## src/rtl/if_fetch_unit.sv

```systemverilog
`default_nettype none
// ============================================================================
// Module   : if_fetch_unit
// Purpose  : Instruction-fetch stage. Owns the PC, issues one request at a
//            time to instruction memory over a req/ack handshake, presents
//            each fetched word and its PC to the IF/ID register, absorbs
//            stalls with a 1-entry skid buffer and handles redirects,
//            including redirects that hit a request already in flight.
// Ports    : clk_i, rst_i            clock, synchronous active-high reset
//            stall_i, MemStall_i     hazard / data-memory stalls (IF/ID hold)
//            flush_i, target_i       redirect request and new PC
//            imem_req_o, imem_addr_o instruction-memory request and address
//            imem_ack_i, imem_data_i memory response
//            instr_o, PC_o           offer to IF/ID (0/0 = bubble)
//            fetch_cnt_o, drop_cnt_o performance counters (IF_PERF_EN only)
// Config   : define IF_PERF_EN to add the accepted/discarded ack counters.
// Revision : 1.0 - initial release
// ============================================================================
module if_fetch_unit #(
    parameter logic [31:0] RESET_PC = 32'h0000_0000,
    parameter logic [31:0] PC_INC   = 32'd4
) (
    input  logic        clk_i,
    input  logic        rst_i,
    input  logic        stall_i,
    input  logic        MemStall_i,
    input  logic        flush_i,
    input  logic [31:0] target_i,
    output logic        imem_req_o,
    output logic [31:0] imem_addr_o,
    input  logic        imem_ack_i,
    input  logic [31:0] imem_data_i,
    output logic [31:0] instr_o,
    output logic [31:0] PC_o
`ifdef IF_PERF_EN
    ,
    output logic [31:0] fetch_cnt_o,
    output logic [15:0] drop_cnt_o
`endif
);

    localparam logic [1:0] c_ST_FETCH = 2'd0;
    localparam logic [1:0] c_ST_IDLE  = 2'd1;
    localparam logic [1:0] c_ST_DROP  = 2'd2;

    logic [1:0]  r_state;
    logic [31:0] r_pc;
    logic [31:0] r_addr;
    logic [31:0] r_offer_instr;
    logic [31:0] r_offer_pc;
    logic        r_skid_vld;
    logic [31:0] r_skid_instr;
    logic [31:0] r_skid_pc;

    logic        w_consume;
    logic        w_ack;
    logic        w_offer_empty;
    logic [31:0] w_pc_inc;

    // The request is forced low while reset is asserted so that a reset in
    // the middle of a transaction abandons it immediately.
    assign imem_req_o    = ~rst_i & (r_state != c_ST_IDLE);
    assign imem_addr_o   = rst_i ? 32'h0 : r_addr;
    assign instr_o       = r_offer_instr;
    assign PC_o          = r_offer_pc;

    assign w_consume     = ~stall_i & ~MemStall_i;
    assign w_ack         = imem_req_o & imem_ack_i;
    // A fetched all-zero word is treated as a bubble (it is a NOP anyway).
    assign w_offer_empty = (r_offer_instr == 32'h0);
    assign w_pc_inc      = r_pc + PC_INC;

    always_ff @(posedge clk_i) begin
        if (rst_i) begin
            r_state       <= c_ST_FETCH;
            r_pc          <= RESET_PC;
            r_addr        <= RESET_PC;
            r_offer_instr <= 32'h0;
            r_offer_pc    <= 32'h0;
            r_skid_vld    <= 1'b0;
            r_skid_instr  <= 32'h0;
            r_skid_pc     <= 32'h0;
        end else if (flush_i) begin
            r_offer_instr <= 32'h0;
            r_offer_pc    <= 32'h0;
            r_skid_vld    <= 1'b0;
            r_skid_instr  <= 32'h0;
            r_skid_pc     <= 32'h0;
            r_pc          <= target_i;
            case (r_state)
                c_ST_FETCH: begin
                    if (w_ack) begin
                        // Response arrived with the redirect: drop it and
                        // launch the target fetch straight away.
                        r_addr <= target_i;
                    end else begin
                        // Response still owed for the stale address; keep
                        // the request up until it arrives, then discard it.
                        r_state <= c_ST_DROP;
                    end
                end
                c_ST_IDLE: begin
                    r_state <= c_ST_FETCH;
                    r_addr  <= target_i;
                end
                c_ST_DROP: begin
                    r_state <= c_ST_DROP;
                end
                default: begin
                    r_state <= c_ST_FETCH;
                    r_addr  <= target_i;
                end
            endcase
        end else if (w_ack && (r_state == c_ST_DROP)) begin
            // Stale response discarded; offer and skid are already empty
            // since the redirect, so there is nothing to advance.
            r_state <= c_ST_FETCH;
            r_addr  <= r_pc;
        end else if (w_ack) begin
            r_pc <= w_pc_inc;
            if (w_offer_empty || w_consume) begin
                if (r_skid_vld) begin
                    r_offer_instr <= r_skid_instr;
                    r_offer_pc    <= r_skid_pc;
                    r_skid_instr  <= imem_data_i;
                    r_skid_pc     <= r_addr;
                    r_state       <= c_ST_IDLE;
                end else begin
                    r_offer_instr <= imem_data_i;
                    r_offer_pc    <= r_addr;
                    r_state       <= c_ST_FETCH;
                    r_addr        <= w_pc_inc;
                end
            end else begin
                r_skid_vld   <= 1'b1;
                r_skid_instr <= imem_data_i;
                r_skid_pc    <= r_addr;
                r_state      <= c_ST_IDLE;
            end
        end else if (w_consume) begin
            r_offer_instr <= r_skid_vld ? r_skid_instr : 32'h0;
            r_offer_pc    <= r_skid_vld ? r_skid_pc    : 32'h0;
            r_skid_vld    <= 1'b0;
            if (r_state == c_ST_IDLE) begin
                r_state <= c_ST_FETCH;
                r_addr  <= r_pc;
            end
        end
    end

`ifdef IF_PERF_EN
    always_ff @(posedge clk_i) begin
        if (rst_i) begin
            fetch_cnt_o <= 32'h0;
            drop_cnt_o  <= 16'h0;
        end else if (w_ack) begin
            if (flush_i || (r_state == c_ST_DROP)) begin
                drop_cnt_o <= drop_cnt_o + 16'd1;
            end else begin
                fetch_cnt_o <= fetch_cnt_o + 32'd1;
            end
        end
    end
`endif

endmodule
`default_nettype wire

```

## config.mk

```make
export PLATFORM = ihp-sg13g2
export DESIGN_NAME = if_fetch_unit
export DESIGN_NICKNAME = d
export VERILOG_FILES = /design/src/rtl/if_fetch_unit.sv
export SDC_FILE = /design/constraint.sdc
export NUM_CORES = 1
export LEC_CHECK = 0
export ABC_AREA = 0
export BUFFER_PORTS_ARGS = -buffer_cell sg13g2_buf_2
export CORE_MARGIN = 35
export CORE_UTILIZATION = 58
export CTS_CLUSTER_DIAMETER = 100
export DETAILED_ROUTE_END_ITERATION = 7
export GPL_TIMING_DRIVEN = 0
export PLACE_DENSITY = 0.87
export RECOVER_POWER = 100
export SYNTH_ARGS = -nofsm -noshare
export SYNTH_HDL_FRONTEND = slang
export SYNTH_SLANG_ARGS = --single-unit
```

## constraint.sdc

```tcl
create_clock -name clk_i -period 2 [get_ports clk_i]
set_input_delay 0.2 -clock clk_i [delete_from_list [all_inputs] [get_ports clk_i]]
set_output_delay 0.2 -clock clk_i [all_outputs]
set_load 0.005 [all_outputs]
```

=== Word level (Yosys, flattened, before mapping) ===
Index checks and enable logic that the tools add are counted.

* Input bits: 70
* Bits in read-only memories: 0
* Memories: 0
* Output and inout bits: 97
* Bits in registers: 195
* Bits in writable memories: 0
* Latch bits: 0

* Reduce and logical (&&, ||, !) cells: 15
* Bitwise logic cells: 7
* Order comparisons: 0
* Multiplexer cells: 39
* Div/mod/pow operators: 0
* Equal/unequal tests: 12
* Add/subtract/negate cells: 1
* Multipliers: 0
* Shift operators: 0

{| class="wikitable"
|+ Operator list
! operator !! count
|-
| 32-bit two-way mux || 26
|-
| 32-bit case mux with 2 select lines || 1
|-
| 32-bit by 3-bit adder with 32-bit output, second input constant || 1
|-
| 32-bit logical NOT || 1
|-
| 2-bit two-way mux || 7
|-
| 3-bit AND reduction || 4
|-
| 2-bit inequality test, second input constant || 4
|-
| 4-bit nonzero test || 2
|-
| 3-bit inequality test, second input constant || 2
|-
| 6-bit AND reduction || 1
|-
| 1-bit two-way mux || 4
|-
| 2-bit by 1-bit inequality test with 1-bit output, second input constant || 2
|-
| 4-bit by 2-bit inequality test with 1-bit output, second input constant || 1
|-
| 4-bit by 3-bit inequality test with 1-bit output, second input constant || 1
|-
| 1-bit inverter || 4
|-
| 2-bit case mux with 2 select lines || 1
|-
| 2-bit nonzero test || 2
|-
| 1-bit AND || 3
|-
| 2-bit by 1-bit equality test with 1-bit output, second input constant || 1
|-
| 2-bit equality test, second input constant || 1
|-
| 2-bit logical NOT || 1
|-
| 2-bit AND reduction || 1
|-
| 2-bit OR reduction || 1
|-
| 1-bit logical AND || 1
|-
| 1-bit logical OR || 1
|}

=== Depth between registers and ports, before layout ===
Gate-level depths: netlist (run 1).

* Word-level depth: 7
* Depth in mapped cells: 11

=== Worst setup path after synthesis (run 1) ===
OpenSTA, ideal clock, no wires.

* Path kind: register -> register
* From: register r_pc[10]
* To: register r_addr[30]
* Data required time: 1.883 ns
* Library setup time: 0.117 ns
* Period minus slack after synthesis: 1.401 ns
* Data arrival time: 1.284 ns
* Stages on the path, launching flop included: 10
* Slack: 0.599 ns
* Cell sequence: dfrbpq_1 and4_1 buf_2 nand4_1 buf_4 buf_8 nor4_1 mux2_1 nor4_1 a21o_1

* Cells in the longest elaborated chain, start to end: 6

{| class="wikitable"
|+ RTL lines
! element !! RTL line !! RTL
|-
| start, declared || 47 || <nowiki>logic [31:0] r_pc;</nowiki>
|-
| start signal, assigned || 89 || <nowiki>r_pc <= target_i;</nowiki>
|-
| start signal, assigned || 120 || <nowiki>r_pc <= w_pc_inc;</nowiki>
|-
| 32-bit by 3-bit adder with 32-bit output || 71 || <nowiki>assign w_pc_inc = r_pc + PC_INC;</nowiki>
|-
| 32-bit two-way mux || 122 || <nowiki>if (r_skid_vld) begin</nowiki>
|-
| 32-bit two-way mux || 121 || <nowiki>if (w_offer_empty || w_consume) begin</nowiki>
|-
| 32-bit two-way mux || 119 || <nowiki>end else if (w_ack) begin</nowiki>
|-
| 32-bit two-way mux || 114 || <nowiki>end else if (w_ack && (r_state == c_ST_DROP)) begin</nowiki>
|-
| 32-bit two-way mux || 83 || <nowiki>end else if (flush_i) begin</nowiki>
|-
| end signal, assigned || 111 || <nowiki>r_addr <= target_i;</nowiki>
|-
| end signal, assigned || 118 || <nowiki>r_addr <= r_pc;</nowiki>
|-
| end signal, assigned || 132 || <nowiki>r_addr <= w_pc_inc;</nowiki>
|-
| end, declared || 48 || <nowiki>logic [31:0] r_addr;</nowiki>
|}

Every way passes these cells. The select of a mux whose other input is x is not followed.
A chain may end at the register's enable or synchronous reset.

=== Worst setup path in the final report (run 1) ===
* From: register r_offer_instr[0] (netlist: instr_o[0])
* To: register r_offer_pc[7] (netlist: PC_o[7])

* Cells in the longest elaborated chain, start to end: 4

{| class="wikitable"
|+ RTL lines
! element !! RTL line !! RTL
|-
| start, declared || 49 || <nowiki>logic [31:0] r_offer_instr;</nowiki>
|-
| start signal, assigned || 123 || <nowiki>r_offer_instr <= r_skid_instr;</nowiki>
|-
| start signal, assigned || 129 || <nowiki>r_offer_instr <= imem_data_i;</nowiki>
|-
| start signal, assigned || 141 || <nowiki>r_offer_instr <= r_skid_vld ? r_skid_instr : 32'h0;</nowiki>
|-
| 32-bit logical NOT || 70 || <nowiki>assign w_offer_empty = (r_offer_instr == 32'h0);</nowiki>
|-
| 1-bit logical OR || 121 ||
|-
| 2-bit by 1-bit inequality test with 1-bit output (no source line) || -- ||
|-
| 3-bit AND reduction (no source line) || -- ||
|-
| end signal, assigned || 124 || <nowiki>r_offer_pc <= r_skid_pc;</nowiki>
|-
| end signal, assigned || 130 || <nowiki>r_offer_pc <= r_addr;</nowiki>
|-
| end signal, assigned || 142 || <nowiki>r_offer_pc <= r_skid_vld ? r_skid_pc : 32'h0;</nowiki>
|-
| end, declared || 50 || <nowiki>logic [31:0] r_offer_pc;</nowiki>
|}

Every way passes these cells.

==> results of run 1 <==
[cells in the final DEF, fill, tap and decap left out]
cell and count:
dfrbpq_1 195, nor3_2 53, and3_1 4, or2_1 3, nor2_1 97, dlygate4sd3_1 25
nand3b_1 3, inv_1 36, mux2_1 19, a21oi_1 48, or3_1 2, a21oi_2 41
buf_4 8, buf_1 241, and4_1 5, nor2b_1 84, a21o_1 5, nand4_1 11
nand2_2 27, nor4_1 17, xor2_1 10, nand3_1 12, tiehi 195, nand2b_1 7
o21ai_1 37, nand2_1 134, buf_16 22, xnor2_1 15, a221oi_1 65, nor3_1 19
a22oi_1 9, buf_2 85, a21o_2 1, buf_8 49, nor4_2 8, and2_1 10
[power groups by stage]
stage / clock network (mW) / logic [mW] / registers [mW]
after global placement: 0 / 0.954 / 5.62
after detailed placement: 0 / 1.04 / 5.63
after CTS: 3.59 / 1.10 / 5.58
final: 3.59 / 1.08 / 5.58
after floorplan: 0 / 0.666 / 5.60
after global routing: 3.75 / 1.17 / 5.59
[metrics by stage]
step	util	cells
finish	0.7513	1602
global route	0.7513	1602
CTS	0.7666	1602
detailed placement	0.7051	1521
global placement	0.6856	1434
floorplan	-	1270
[cells by family after synthesis]
logic type             after synthesis
multiplexers                        19
flip-flops                         195
AO/OA/AOI/OAI                      206
AND/OR/NAND/NOR                    496
XOR/XNOR                            25
other                                1
buffers and inverters              134
[layer usage]
layer,up-vias,track usage
Metal5,-,0
Metal4,4,0.0009257
Metal3,364,0.1597
Metal2,4524,0.2491
Metal1,4729,-
[area by class of cell]
cell class	count	area, um^2	area share
repair buffers	280	2440	0.1005
multi-input cells	746	7920	0.3262
inverters	33	179.6	0.007397
tie cells	195	1415	0.05828
plain buffers	101	1254	0.05163
clock inverters	3	16.33	0.0006725
clock buffers	49	1504	0.06194
flip-flops and latches	195	9553	0.3934
[worst min-delay path by stage]
stage | from | endpoint | slack [ns] | depth (start not counted)
2_1_floorplan | r_addr[0] | r_skid_pc[0] | 0.27 | 2
3_3_place_gp | r_addr[9] | r_skid_pc[9] | 0.28 | 2
3_5_place_dp | r_addr[11] | r_skid_pc[11] | 0.29 | 2
4_1_cts | imem_data_i[12] | r_skid_instr[12] | 0.002 | 3
5_1_grt | target_i[14] | r_pc[14] | 0.001 | 2
6_report | imem_data_i[1] | r_skid_instr[1] | 0.03 | 3
[what timing repair did]
action                                  in CTS  in global routing
endpoints found under the setup margin     127                 93
pin swaps                                    3                  1
hold buffers                                25                  0
endpoints found under the hold margin       25                  0
setup buffers                                4                  0
resized for setup                            8                 10
[flip-flops by register name, indices dropped and copies added, names as in the netlist]
name	flops
PC_o	32
instr_o	32
r_addr	32
r_pc	32
r_skid_instr	32
r_skid_pc	32
r_skid_vld	1
r_state	2
[critical path, stage by stage, from the launching register on]
cell and delay (ns):
dfrbpq_1 0.20, nor4_2 0.21, nand4_1 0.15, buf_4 0.13, o21ai_1 0.14, buf_2 0.13, a21o_1 0.13, buf_8 0.09
buf_4 0.14, buf_1 0.13, buf_2 0.14, nor2_1 0.07, nor3_2 0.09
==> impl_metrics.py, run 1 <==
metrics = {
    "outcome": {
        "status": "finished, violations left",
        "violations": "max-fanout violations",
    },
    "synthesis": {
        "ys_seq_elements": 195,
        "netlist_top_cells_count": "dfrbpq_1 (195), nand2_1 (110), nor2_1 (97)",
        "synth.yosys.warnings": 1,
        "synth_area_leaders": "dfrbpq_1 (50%), nor3_2 (5.2%), a221oi_1 (4.9%)",
        "synth_top_area_frac": 0.4960,
        "synth.largest_area_cell": "dfrbpq_1",
        "synth-simple-area-share": 0.2541,
        "synth_cells": 1076,
        "synth_cell_types": 36,
        "syn_area_um2": 19260,
        "yosysMostFrequentCell": "dfrbpq_1",
        "synth_ff_type": "dfrbpq_1",
        "synth_compound_area_frac": 0.1319,
        "synth_comb_area_leader": "simple AND/OR/NAND/NOR gates",
        "synthXorXnorAreaFrac": 0.01884,
        "ys_seq_area_frac": 0.4960,
        "synth.area.mux_share": 0.01790,
        "avgSynthCellArea_um2": 17.90,
    },
    "worst_setup_path": {
        "r2r_setup_slack_ns": 0.11,
        "worst-path-max-fanout": 8,
        "crit_end": "PC_o[7]",
        "path_class": "reg -> reg",
        "crit_start": "instr_o[0]",
        "r2r_end": "PC_o[7]",
        "cp.required_ns": 2.24,
        "reg2reg_from": "instr_o[0]",
        "cp-end-kind": "flop",
        "start_kind": "flop",
        "reg2reg_depth": 12,
        "crit_arrival_ns": 2.12,
    },
    "cts": {
        "clk_latency_ns": 0.37,
        "clock_sinks": 195,
        "cts_root_buf": "buf_8",
        "clockBufferDepth": 3,
        "htree_levels": 5,
        "cts_tree": "done",
        "cts_made_buffers": 49,
        "clk_pin_slew_ns": 0.03,
    },
    "floorplanning": {
        "num_rows": 47,
        "num_tap_cells": 0,
        "start_util": 0.5960,
        "core_um2": 32320,
        "dieArea_um2": 63620,
        "chipWidth_um": 252.2,
        "boundaryPins": 167,
        "die_h_um": 252.2,
    },
    "power": {
        "finalPower_mw": 10.25,
        "p_seq_frac": 0.545,
        "combinationalPowerShare": 0.105,
        "p_per_area_nw_per_um2": 422.0,
        "switching_share": 0.1878,
        "p_leak_nw": 664.2,
        "power_switching_mw": 1.924,
        "pwr-share-clk": 0.350,
        "ir_worst_vdd_uv": 13700,
        "p_int_mw": 8.322,
    },
    "cells_and_area": {
        "antenna_cells": 0,
        "final_area_um2": 24280,
        "drive_gt1_frac": 0.1835,
        "nets": 1671,
        "fill_cells": 1396,
        "syn_to_final_growth_pct": 26.06,
    },
    "detailed_routing": {
        "wl_um": 49750,
        "wl_metal2_um": 25430,
        "top_layer": "Metal5",
        "drc": 0,
        "wl_per_cell_um": 31.05,
        "wl_metal3_um": 22010,
        "metal4_length_um": 2287,
        "dr.first_iter.drc_count": 631,
        "vias": 9621,
        "viasPerCell": 6.006,
        "drtPass1Iterations": 5,
        "detail-route-antenna-nets": 0,
    },
    "place": {
        "placed_area_um2": 22790,
        "io_buffers": 164,
        "hpwl_um": 39400,
        "gp_congestion": 0.5572,
        "dpl_worst_slack_ns": -0.6819,
    },
    "global_routing": {
        "grt_max_degree": 17,
        "grt_util_all_layers": 0.1002,
        "grt_pass1_wl_um": 74100,
        "overflow": 0,
        "antenna_found_initial": 0,
        "first_global_vias": 9802,
    },
    "sta": {
        "finalHoldViolCount": 0,
        "setup_viol": 0,
        "hold-worst-slack_ns": 0.02660,
        "slew_viol_final": 0,
        "drv_fanout": 1,
        "post-route-min-period_ns": 1.886,
        "fin_tns_setup_ns": 0,
        "fin_ws_ns": 0.1136,
        "rsz0062_at_grt": "false",
        "worst_pin_slew_ns": 0.4720,
        "slew_headroom": 0.8117,
        "post-route-period-util": 0.9432,
        "fmax_mhz": 530.1,
        "finClkSkew_ns": 0.007457,
    },
    "run": {
        "max-cap-violations": 0,
    },
    "worst_hold_path": {
        "min_path_type": "in -> reg",
    },
}
No activity file was read; power rests on OpenSTA's default activity.
==> inputs of run 2 (changes only) <==
--- a/config.mk
+++ b/config.mk
@@ -5,14 +5,14 @@
 export SDC_FILE = /design/constraint.sdc
 export NUM_CORES = 1
 export LEC_CHECK = 0
-export ABC_AREA = 0
+export ABC_AREA = 1
 export BUFFER_PORTS_ARGS = -buffer_cell sg13g2_buf_2
 export CORE_MARGIN = 35
-export CORE_UTILIZATION = 58
+export CORE_UTILIZATION = 57
 export CTS_CLUSTER_DIAMETER = 100
 export DETAILED_ROUTE_END_ITERATION = 7
 export GPL_TIMING_DRIVEN = 0
-export PLACE_DENSITY = 0.87
+export PLACE_DENSITY = 0.86
 export RECOVER_POWER = 100
 export SYNTH_ARGS = -nofsm -noshare
 export SYNTH_HDL_FRONTEND = slang
==> run 2 against run 1 <==
The run ends with max-fanout violations, negative setup slack unresolved. Synthesized cell count rose by 8.0%. Register-to-register slack worse by 0.45 ns. Power up 5.1%. Clock power about the same. Clock-buffer cell count unchanged. Combinational power grew 30%. Critical path depth up 6. Non-clock buffer count rose by 22. Critical path type unchanged. Critical endpoint is now r_addr[28]. Largest power group unchanged. Highest routed layer unchanged.
==> impl_metrics.py, run 2 <==
metrics = {
    "outcome": {
        "status": "finished, violations left",
        "violations": "max-fanout violations, negative setup slack",
    },
    "sta": {
        "fin_ws_ns": -0.3374,
        "finClkSkew_ns": 0.01320,
        "slew_headroom": 0.8380,
        "post-route-min-period_ns": 2.337,
        "post-route-period-util": 1.169,
        "setup_viol": 123,
        "fmax_mhz": 427.8,
        "rsz0062_at_grt": "true",
        "slew_viol_final": 0,
        "drv_fanout": 1,
        "worst_pin_slew_ns": 0.4062,
        "finalHoldViolCount": 0,
    },
    "place": {
        "placed_area_um2": 21150,
        "dpl_worst_slack_ns": -0.8803,
        "hpwl_um": 40350,
        "io_buffers": 165,
        "gp_congestion": 0.5473,
    },
    "worst_setup_path": {
        "worst-path-max-fanout": 2,
        "path_cells": "nand3_1 -> nor3_2 -> nand4_1 -> nor3_2 -> nand4_1 -> nor3_2 -> nand4_1 -> nor3_2 -> nand4_1 -> buf_2 -> buf_1 -> nor2_2 -> nand2_2 -> nand2_1 -> nand3_1 -> nand3_1 -> nand3_1 -> o21ai_1",
        "crit_arrival_ns": 2.57,
        "cp-end-kind": "flop",
        "path_class": "reg -> reg",
        "start_kind": "flop",
        "cp.required_ns": 2.24,
        "max_stage_delay_ns": 0.20,
        "critPathSlowestCell": "nand4_1",
    },
    "synthesis": {
        "synth_top_area_frac": 0.5425,
        "ys_seq_elements": 195,
        "synth_cells": 1162,
        "synth_area_leaders": "dfrbpq_1 (54%), a21oi_1 (9.7%), o21ai_1 (7.4%)",
        "netlist_top_cells_count": "dfrbpq_1 (195), a21oi_1 (188), o21ai_1 (144)",
        "synth_ff_type": "dfrbpq_1",
        "yosysMostFrequentCell": "dfrbpq_1",
        "synth.largest_area_cell": "dfrbpq_1",
        "synth_cell_types": 26,
        "ys_seq_area_frac": 0.5425,
        "synth.yosys.warnings": 1,
        "avgSynthCellArea_um2": 15.16,
        "syn_area_um2": 17610,
    },
    "cells_and_area": {
        "antenna_cells": 0,
        "final_common_cell": "buf_1",
        "final_cell_mix": "buf_1 (261), tiehi (195), dfrbpq_1 (193)",
        "syn_to_final_growth_pct": 33.40,
        "drive_gt1_frac": 0.1189,
        "nets": 1793,
        "final_area_um2": 23490,
        "final_util": 0.7862,
    },
    "detailed_routing": {
        "dr.first_iter.drc_count": 833,
        "wl_um": 52980,
        "detail-route-antenna-nets": 0,
        "wl_per_cell_um": 30.73,
        "drtPass1Iterations": 5,
        "viasPerCell": 6.230,
        "vias": 10740,
        "drc": 0,
    },
    "cts": {
        "clk_latency_ns": 0.38,
        "clk_pin_slew_ns": 0.03,
        "cts_root_buf": "buf_8",
        "cts_tree": "done",
        "clock_sinks": 195,
        "clockBufferDepth": 3,
        "cts_made_buffers": 49,
        "htree_levels": 5,
    },
    "worst_hold_path": {
        "min_path_type": "in -> reg",
    },
    "global_routing": {
        "grt_max_degree": 17,
        "first_global_vias": 10130,
        "grt_pass1_wl_um": 76770,
        "antenna_found_initial": 0,
        "overflow": 0,
        "grt_util_all_layers": 0.1111,
    },
    "floorplanning": {
        "dieArea_um2": 60400,
        "num_rows": 45,
        "core_um2": 29880,
        "chipWidth_um": 245.8,
        "die_h_um": 245.8,
        "num_tap_cells": 0,
        "boundaryPins": 167,
        "start_util": 0.5893,
    },
    "run": {
        "max-cap-violations": 0,
    },
    "power": {
        "p_per_area_nw_per_um2": 458.5,
        "p_leak_nw": 551.9,
        "ir_worst_vdd_uv": 6706,
    },
}
==> run 2: cell count changes after synthesis, sizes merged, moves of 53 or more <==
| cell | previous run | this run |
|---|---|---|
| nor3 | 72 | 9 |
| a22oi | 9 | 63 |
| a221oi | 65 | 4 |
| nor2b | 84 | 16 |
| a21oi | 89 | 188 |
| nand2 | 161 | 72 |
| inv | 33 | 140 |
| o21ai | 37 | 144 |
| nand3 | 12 | 65 |
==> run 2: per-layer routing <==
layer   track usage  wire length [um]
Metal2       0.2814             25130
Metal3       0.1661             22040
Metal4     0.009601              5705
Metal5            0               112
==> run 2: worst paths after layout <==
| check | start | endpoint | slack (ns) | depth (start not counted) |
|---|---|---|---|---|
| setup / recovery | r_pc[4] | r_addr[28] | -0.34 | 18 |
| hold / removal | imem_data_i[31] | r_skid_instr[31] | 0.04 | 3 |
| setup reg to reg | r_pc[4] | r_addr[28] | -0.34 | 18 |
| hold reg to reg | PC_o[3] | PC_o[3] | 0.29 | 2 |
==> run 2: area by class of cell <==
class                      instances  area [um^2]
buffer                            85        709.4
timing repair buffer             318         2832
sequential                       195         9556
clock inverter                     3        16.33
fill                            1275         6390
tie                              195         1415
inverter                         140        785.6
multi-input combinational        739         6673
clock buffer                      49         1504
==> run 2: per-stage QoR <==
stage / total power [mW] / hold slack, ns / std cells / setup TNS [ns]
3_3_place_gp: 6.876 / 0.2755 / 1521 / -17.11
4_1_cts: 10.69 / 0.0001804 / 1719 / -5.750
5_1_grt: 11.06 / 0.0008680 / 1724 / -39.95
2_1_floorplan: 6.443 / 0.2667 / 1356 / -3.118
3_5_place_dp: 7.037 / 0.2805 / 1607 / -60.56
6_report: 10.77 / 0.04375 / 1724 / -11.84
==> run 2: critical path: cells and delay by family (launching register included) <==
kind / cells / cell delay (ns)
AND/OR/NAND/NOR: 15 / 1.76
buffers and inverters: 2 / 0.20
flip-flops: 1 / 0.18
AO/OA/AOI/OAI: 1 / 0.06
==> run 2: kinds of logic (layout without fill, tap and decap cells) <==
| group | after synthesis | in the layout | share of synthesized area |
|---|---|---|---|
| AOI/OAI and AO/OA | 403 | 403 | 0.2160 |
| and+or+nand+nor | 332 | 332 | 0.1534 |
| buffers and inverters | 227 | 595 | 0.08346 |
| DFF | 195 | 195 | 0.5425 |
| muxes | 4 | 4 | 0.004122 |
| other | 1 | 195 | 0.0004122 |
==> run 2: repair_timing <==
action,in CTS,in global routing
setup buffers,47,9
hold endpoints to repair,17,6
hold buffers,17,6
gates resized for setup,44,59
setup endpoints to repair,163,159
gates cloned,0,0
pin swaps,23,26
==> run 2: report_power, final <==
part           internal [mW]  switching, mW  total (mW)
clock                   2.38           1.23        3.61
combinational          0.478          0.922        1.40
sequential              5.65          0.103        5.76
==> inputs of run 3 (changes only) <==
--- a/config.mk
+++ b/config.mk
@@ -7,12 +7,11 @@
 export LEC_CHECK = 0
 export ABC_AREA = 1
 export BUFFER_PORTS_ARGS = -buffer_cell sg13g2_buf_2
-export CORE_MARGIN = 35
 export CORE_UTILIZATION = 57
 export CTS_CLUSTER_DIAMETER = 100
 export DETAILED_ROUTE_END_ITERATION = 7
 export GPL_TIMING_DRIVEN = 0
-export PLACE_DENSITY = 0.86
+export PLACE_DENSITY = 0.89
 export RECOVER_POWER = 100
 export SYNTH_ARGS = -nofsm -noshare
 export SYNTH_HDL_FRONTEND = slang
==> run 3 against run 2 <==
The run still ends with max-fanout violations, negative setup slack unresolved. Die area fell by 26%. Critical path depth decreased by 2. Power rose by 0.42%. Core utilization down 0.30 points. Sequential power barely moved. Via count grew 3.2%. Maximum frequency down 4.3%. Non-clock buffer count increased by 27. Register-to-register slack got worse by 0.11 ns. Wire length is 1.4% lower. Sequential share of layout area decreased by 0.61 points. Critical endpoint is now r_addr[31]. Highest routed layer unchanged.
==> impl_metrics.py, run 3 (synthesis results as in run 2) <==
metrics = {
    "cells_and_area": {
        "antenna_cells": 0,
        "nets": 1820,
        "final_common_cell": "buf_1",
        "final_cells": 1751,
        "final_util": 0.7832,
        "final_cell_mix": "buf_1 (260), tiehi (195), dfrbpq_1 (191)",
        "syn_to_final_growth_pct": 35.48,
        "fill_cells": 1207,
        "drive_gt1_frac": 0.1479,
    },
    "worst_setup_path": {
        "cp_common_cell": "nor3_2",
        "reg2reg_depth": 16,
        "max_stage_delay_ns": 0.19,
        "start_kind": "flop",
        "critPathSlowestCell": "nand4_1",
        "cp.required_ns": 2.24,
        "worst-path-max-fanout": 3,
        "crit_buf_inv": 0,
        "crit_cells": 16,
        "crit_arrival_ns": 2.69,
        "path_class": "reg -> reg",
        "path_cells": "nand3_1 -> nor3_2 -> nand4_1 -> nor3_2 -> nand4_1 -> nor3_2 -> nand4_1 -> nor3_2 -> nand4_1 -> nor3_2 -> nand3_1 -> nand2_1 -> nand2_1 -> nand2_1 -> nand3_1 -> a21oi_2",
        "crit_family": "simple AND/OR/NAND/NOR gates",
        "cp-end-kind": "flop",
    },
    "detailed_routing": {
        "wl_metal2_um": 25440,
        "top_layer": "Metal5",
        "wl_um": 52250,
        "wl_per_cell_um": 29.84,
        "dr.first_iter.drc_count": 1171,
        "drc": 0,
        "wl_metal3_um": 20470,
        "vias": 11090,
        "detail-route-antenna-nets": 0,
        "viasPerCell": 6.331,
        "drtPass1Iterations": 5,
        "metal4_length_um": 6154,
    },
    "sta": {
        "drv_fanout": 1,
        "rsz0062_at_grt": "true",
        "setup_viol": 60,
        "finClkSkew_ns": 0.01390,
        "post-route-period-util": 1.221,
        "fin_ws_ns": -0.4430,
        "slew_viol_final": 0,
        "post-route-min-period_ns": 2.443,
        "worst_pin_slew_ns": 0.4218,
        "fmax_mhz": 409.3,
        "fin_tns_setup_ns": -5.902,
        "finalHoldViolCount": 0,
        "slew_headroom": 0.8318,
    },
    "place": {
        "gp_congestion": 0.5316,
        "dp.cells": 1607,
        "hpwl_um": 37250,
        "io_buffers": 165,
    },
    "power": {
        "combinationalPowerShare": 0.132,
        "power_switching_mw": 2.283,
        "finalPower_mw": 10.82,
        "pwr-share-clk": 0.334,
        "p_per_area_nw_per_um2": 453.3,
        "switching_share": 0.2111,
        "p_int_mw": 8.533,
        "p_seq_frac": 0.534,
        "ir_worst_vdd_uv": 7171,
        "p_leak_nw": 590.2,
    },
    "cts": {
        "cts_tree": "done",
        "clockBufferDepth": 3,
        "cts_made_buffers": 49,
        "htree_levels": 5,
        "clk_latency_ns": 0.38,
        "clock_sinks": 195,
        "clk_pin_slew_ns": 0.03,
        "cts_root_buf": "buf_8",
    },
    "floorplanning": {
        "die_h_um": 210.8,
        "boundaryPins": 167,
        "num_tap_cells": 0,
        "start_util": 0.5781,
        "num_rows": 46,
        "chipWidth_um": 210.8,
        "dieArea_um2": 44420,
        "core_um2": 30460,
    },
    "worst_hold_path": {
        "min_path_type": "in -> reg",
        "min_delay_path_depth": 3,
    },
    "run": {
        "max-cap-violations": 0,
    },
    "global_routing": {
        "antenna_found_initial": 0,
        "grt_max_degree": 17,
        "overflow": 0,
        "first_global_vias": 10180,
        "grt_pass1_wl_um": 73350,
        "grt_util_all_layers": 0.1452,
    },
    "outcome": {
        "status": "finished, violations left",
        "violations": "max-fanout violations, negative setup slack",
    },
}
==> run 3: what timing repair did <==
action                                 4_1_cts  5_1_grt
setup buffers                               50       46
hold buffers                                10        5
endpoints found under the hold margin       10        5
pin swaps                                   25       28
cloned                                       0        0
resized for setup                           52       72
setup endpoints to repair                  165      154
==> run 3: metrics by stage <==
stage / setup slack [ns] / instance area [um^2] / hold WS (ns)
finish: -0.4430 / 23860 / 0.02062
global route: -0.5668 / 23860 / 0.001817
floorplan: -0.3292 / 19030 / 0.2667
global placement: -0.7319 / 20520 / 0.2753
detailed placement: -0.9819 / 21150 / 0.2816
CTS: -0.3980 / 23320 / 0.0003399
==> run 3: final timing paths <==
check	slack, ns	startpoint	endpoint
worst min register to register	0.29	PC_o[13]	PC_o[13]
worst max-delay path	-0.44	r_pc[2]	r_addr[31]
worst max register to register	-0.44	r_pc[2]	r_addr[31]
worst min-delay path	0.02	target_i[1]	r_pc[1]
==> run 3: metal layers <==
layer / track usage / up-vias
Metal5: 0.0003135 / -
Metal2: 0.3791 / 5093
Metal3: 0.2075 / 892
Metal1: - / 5078
Metal4: 0.01478 / 23
==> run 3: power groups by stage <==
stage                     sequential, mW  combinational [mW]  clock [mW]
after floorplan                     5.77               0.668           0
after global placement              5.79                1.06           0
after detailed placement            5.81                1.21           0
after CTS                           5.76                1.27        3.59
after global routing                5.79                1.55        3.78
final                               5.77                1.43        3.61
==> run 3: final cells by class <==
class / instances / area (um^2) / share of cell area
tie cells: 195 / 1415 / 0.05932
flip-flops and latches: 195 / 9560 / 0.4007
plain buffers: 84 / 702.2 / 0.02943
multi-input cells: 739 / 6771 / 0.2838
repair buffers: 346 / 3103 / 0.1300
clock buffers: 49 / 1504 / 0.06304
inverters: 140 / 787.5 / 0.03300
clock inverters: 3 / 16.33 / 0.0006844
==> run 3: worst reg2reg max path: stages, from the launching register on <==
cell and delay (ns):
dfrbpq_2 0.18, nand3_1 0.12, nor3_2 0.11, nand4_1 0.16, nor3_2 0.13, nand4_1 0.17, nor3_2 0.13, nand4_1 0.19
nor3_2 0.15, nand4_1 0.19, nor3_2 0.14, nand3_1 0.16, nand2_1 0.07, nand2_1 0.06, nand2_1 0.04, nand3_1 0.16
a21oi_2 0.13
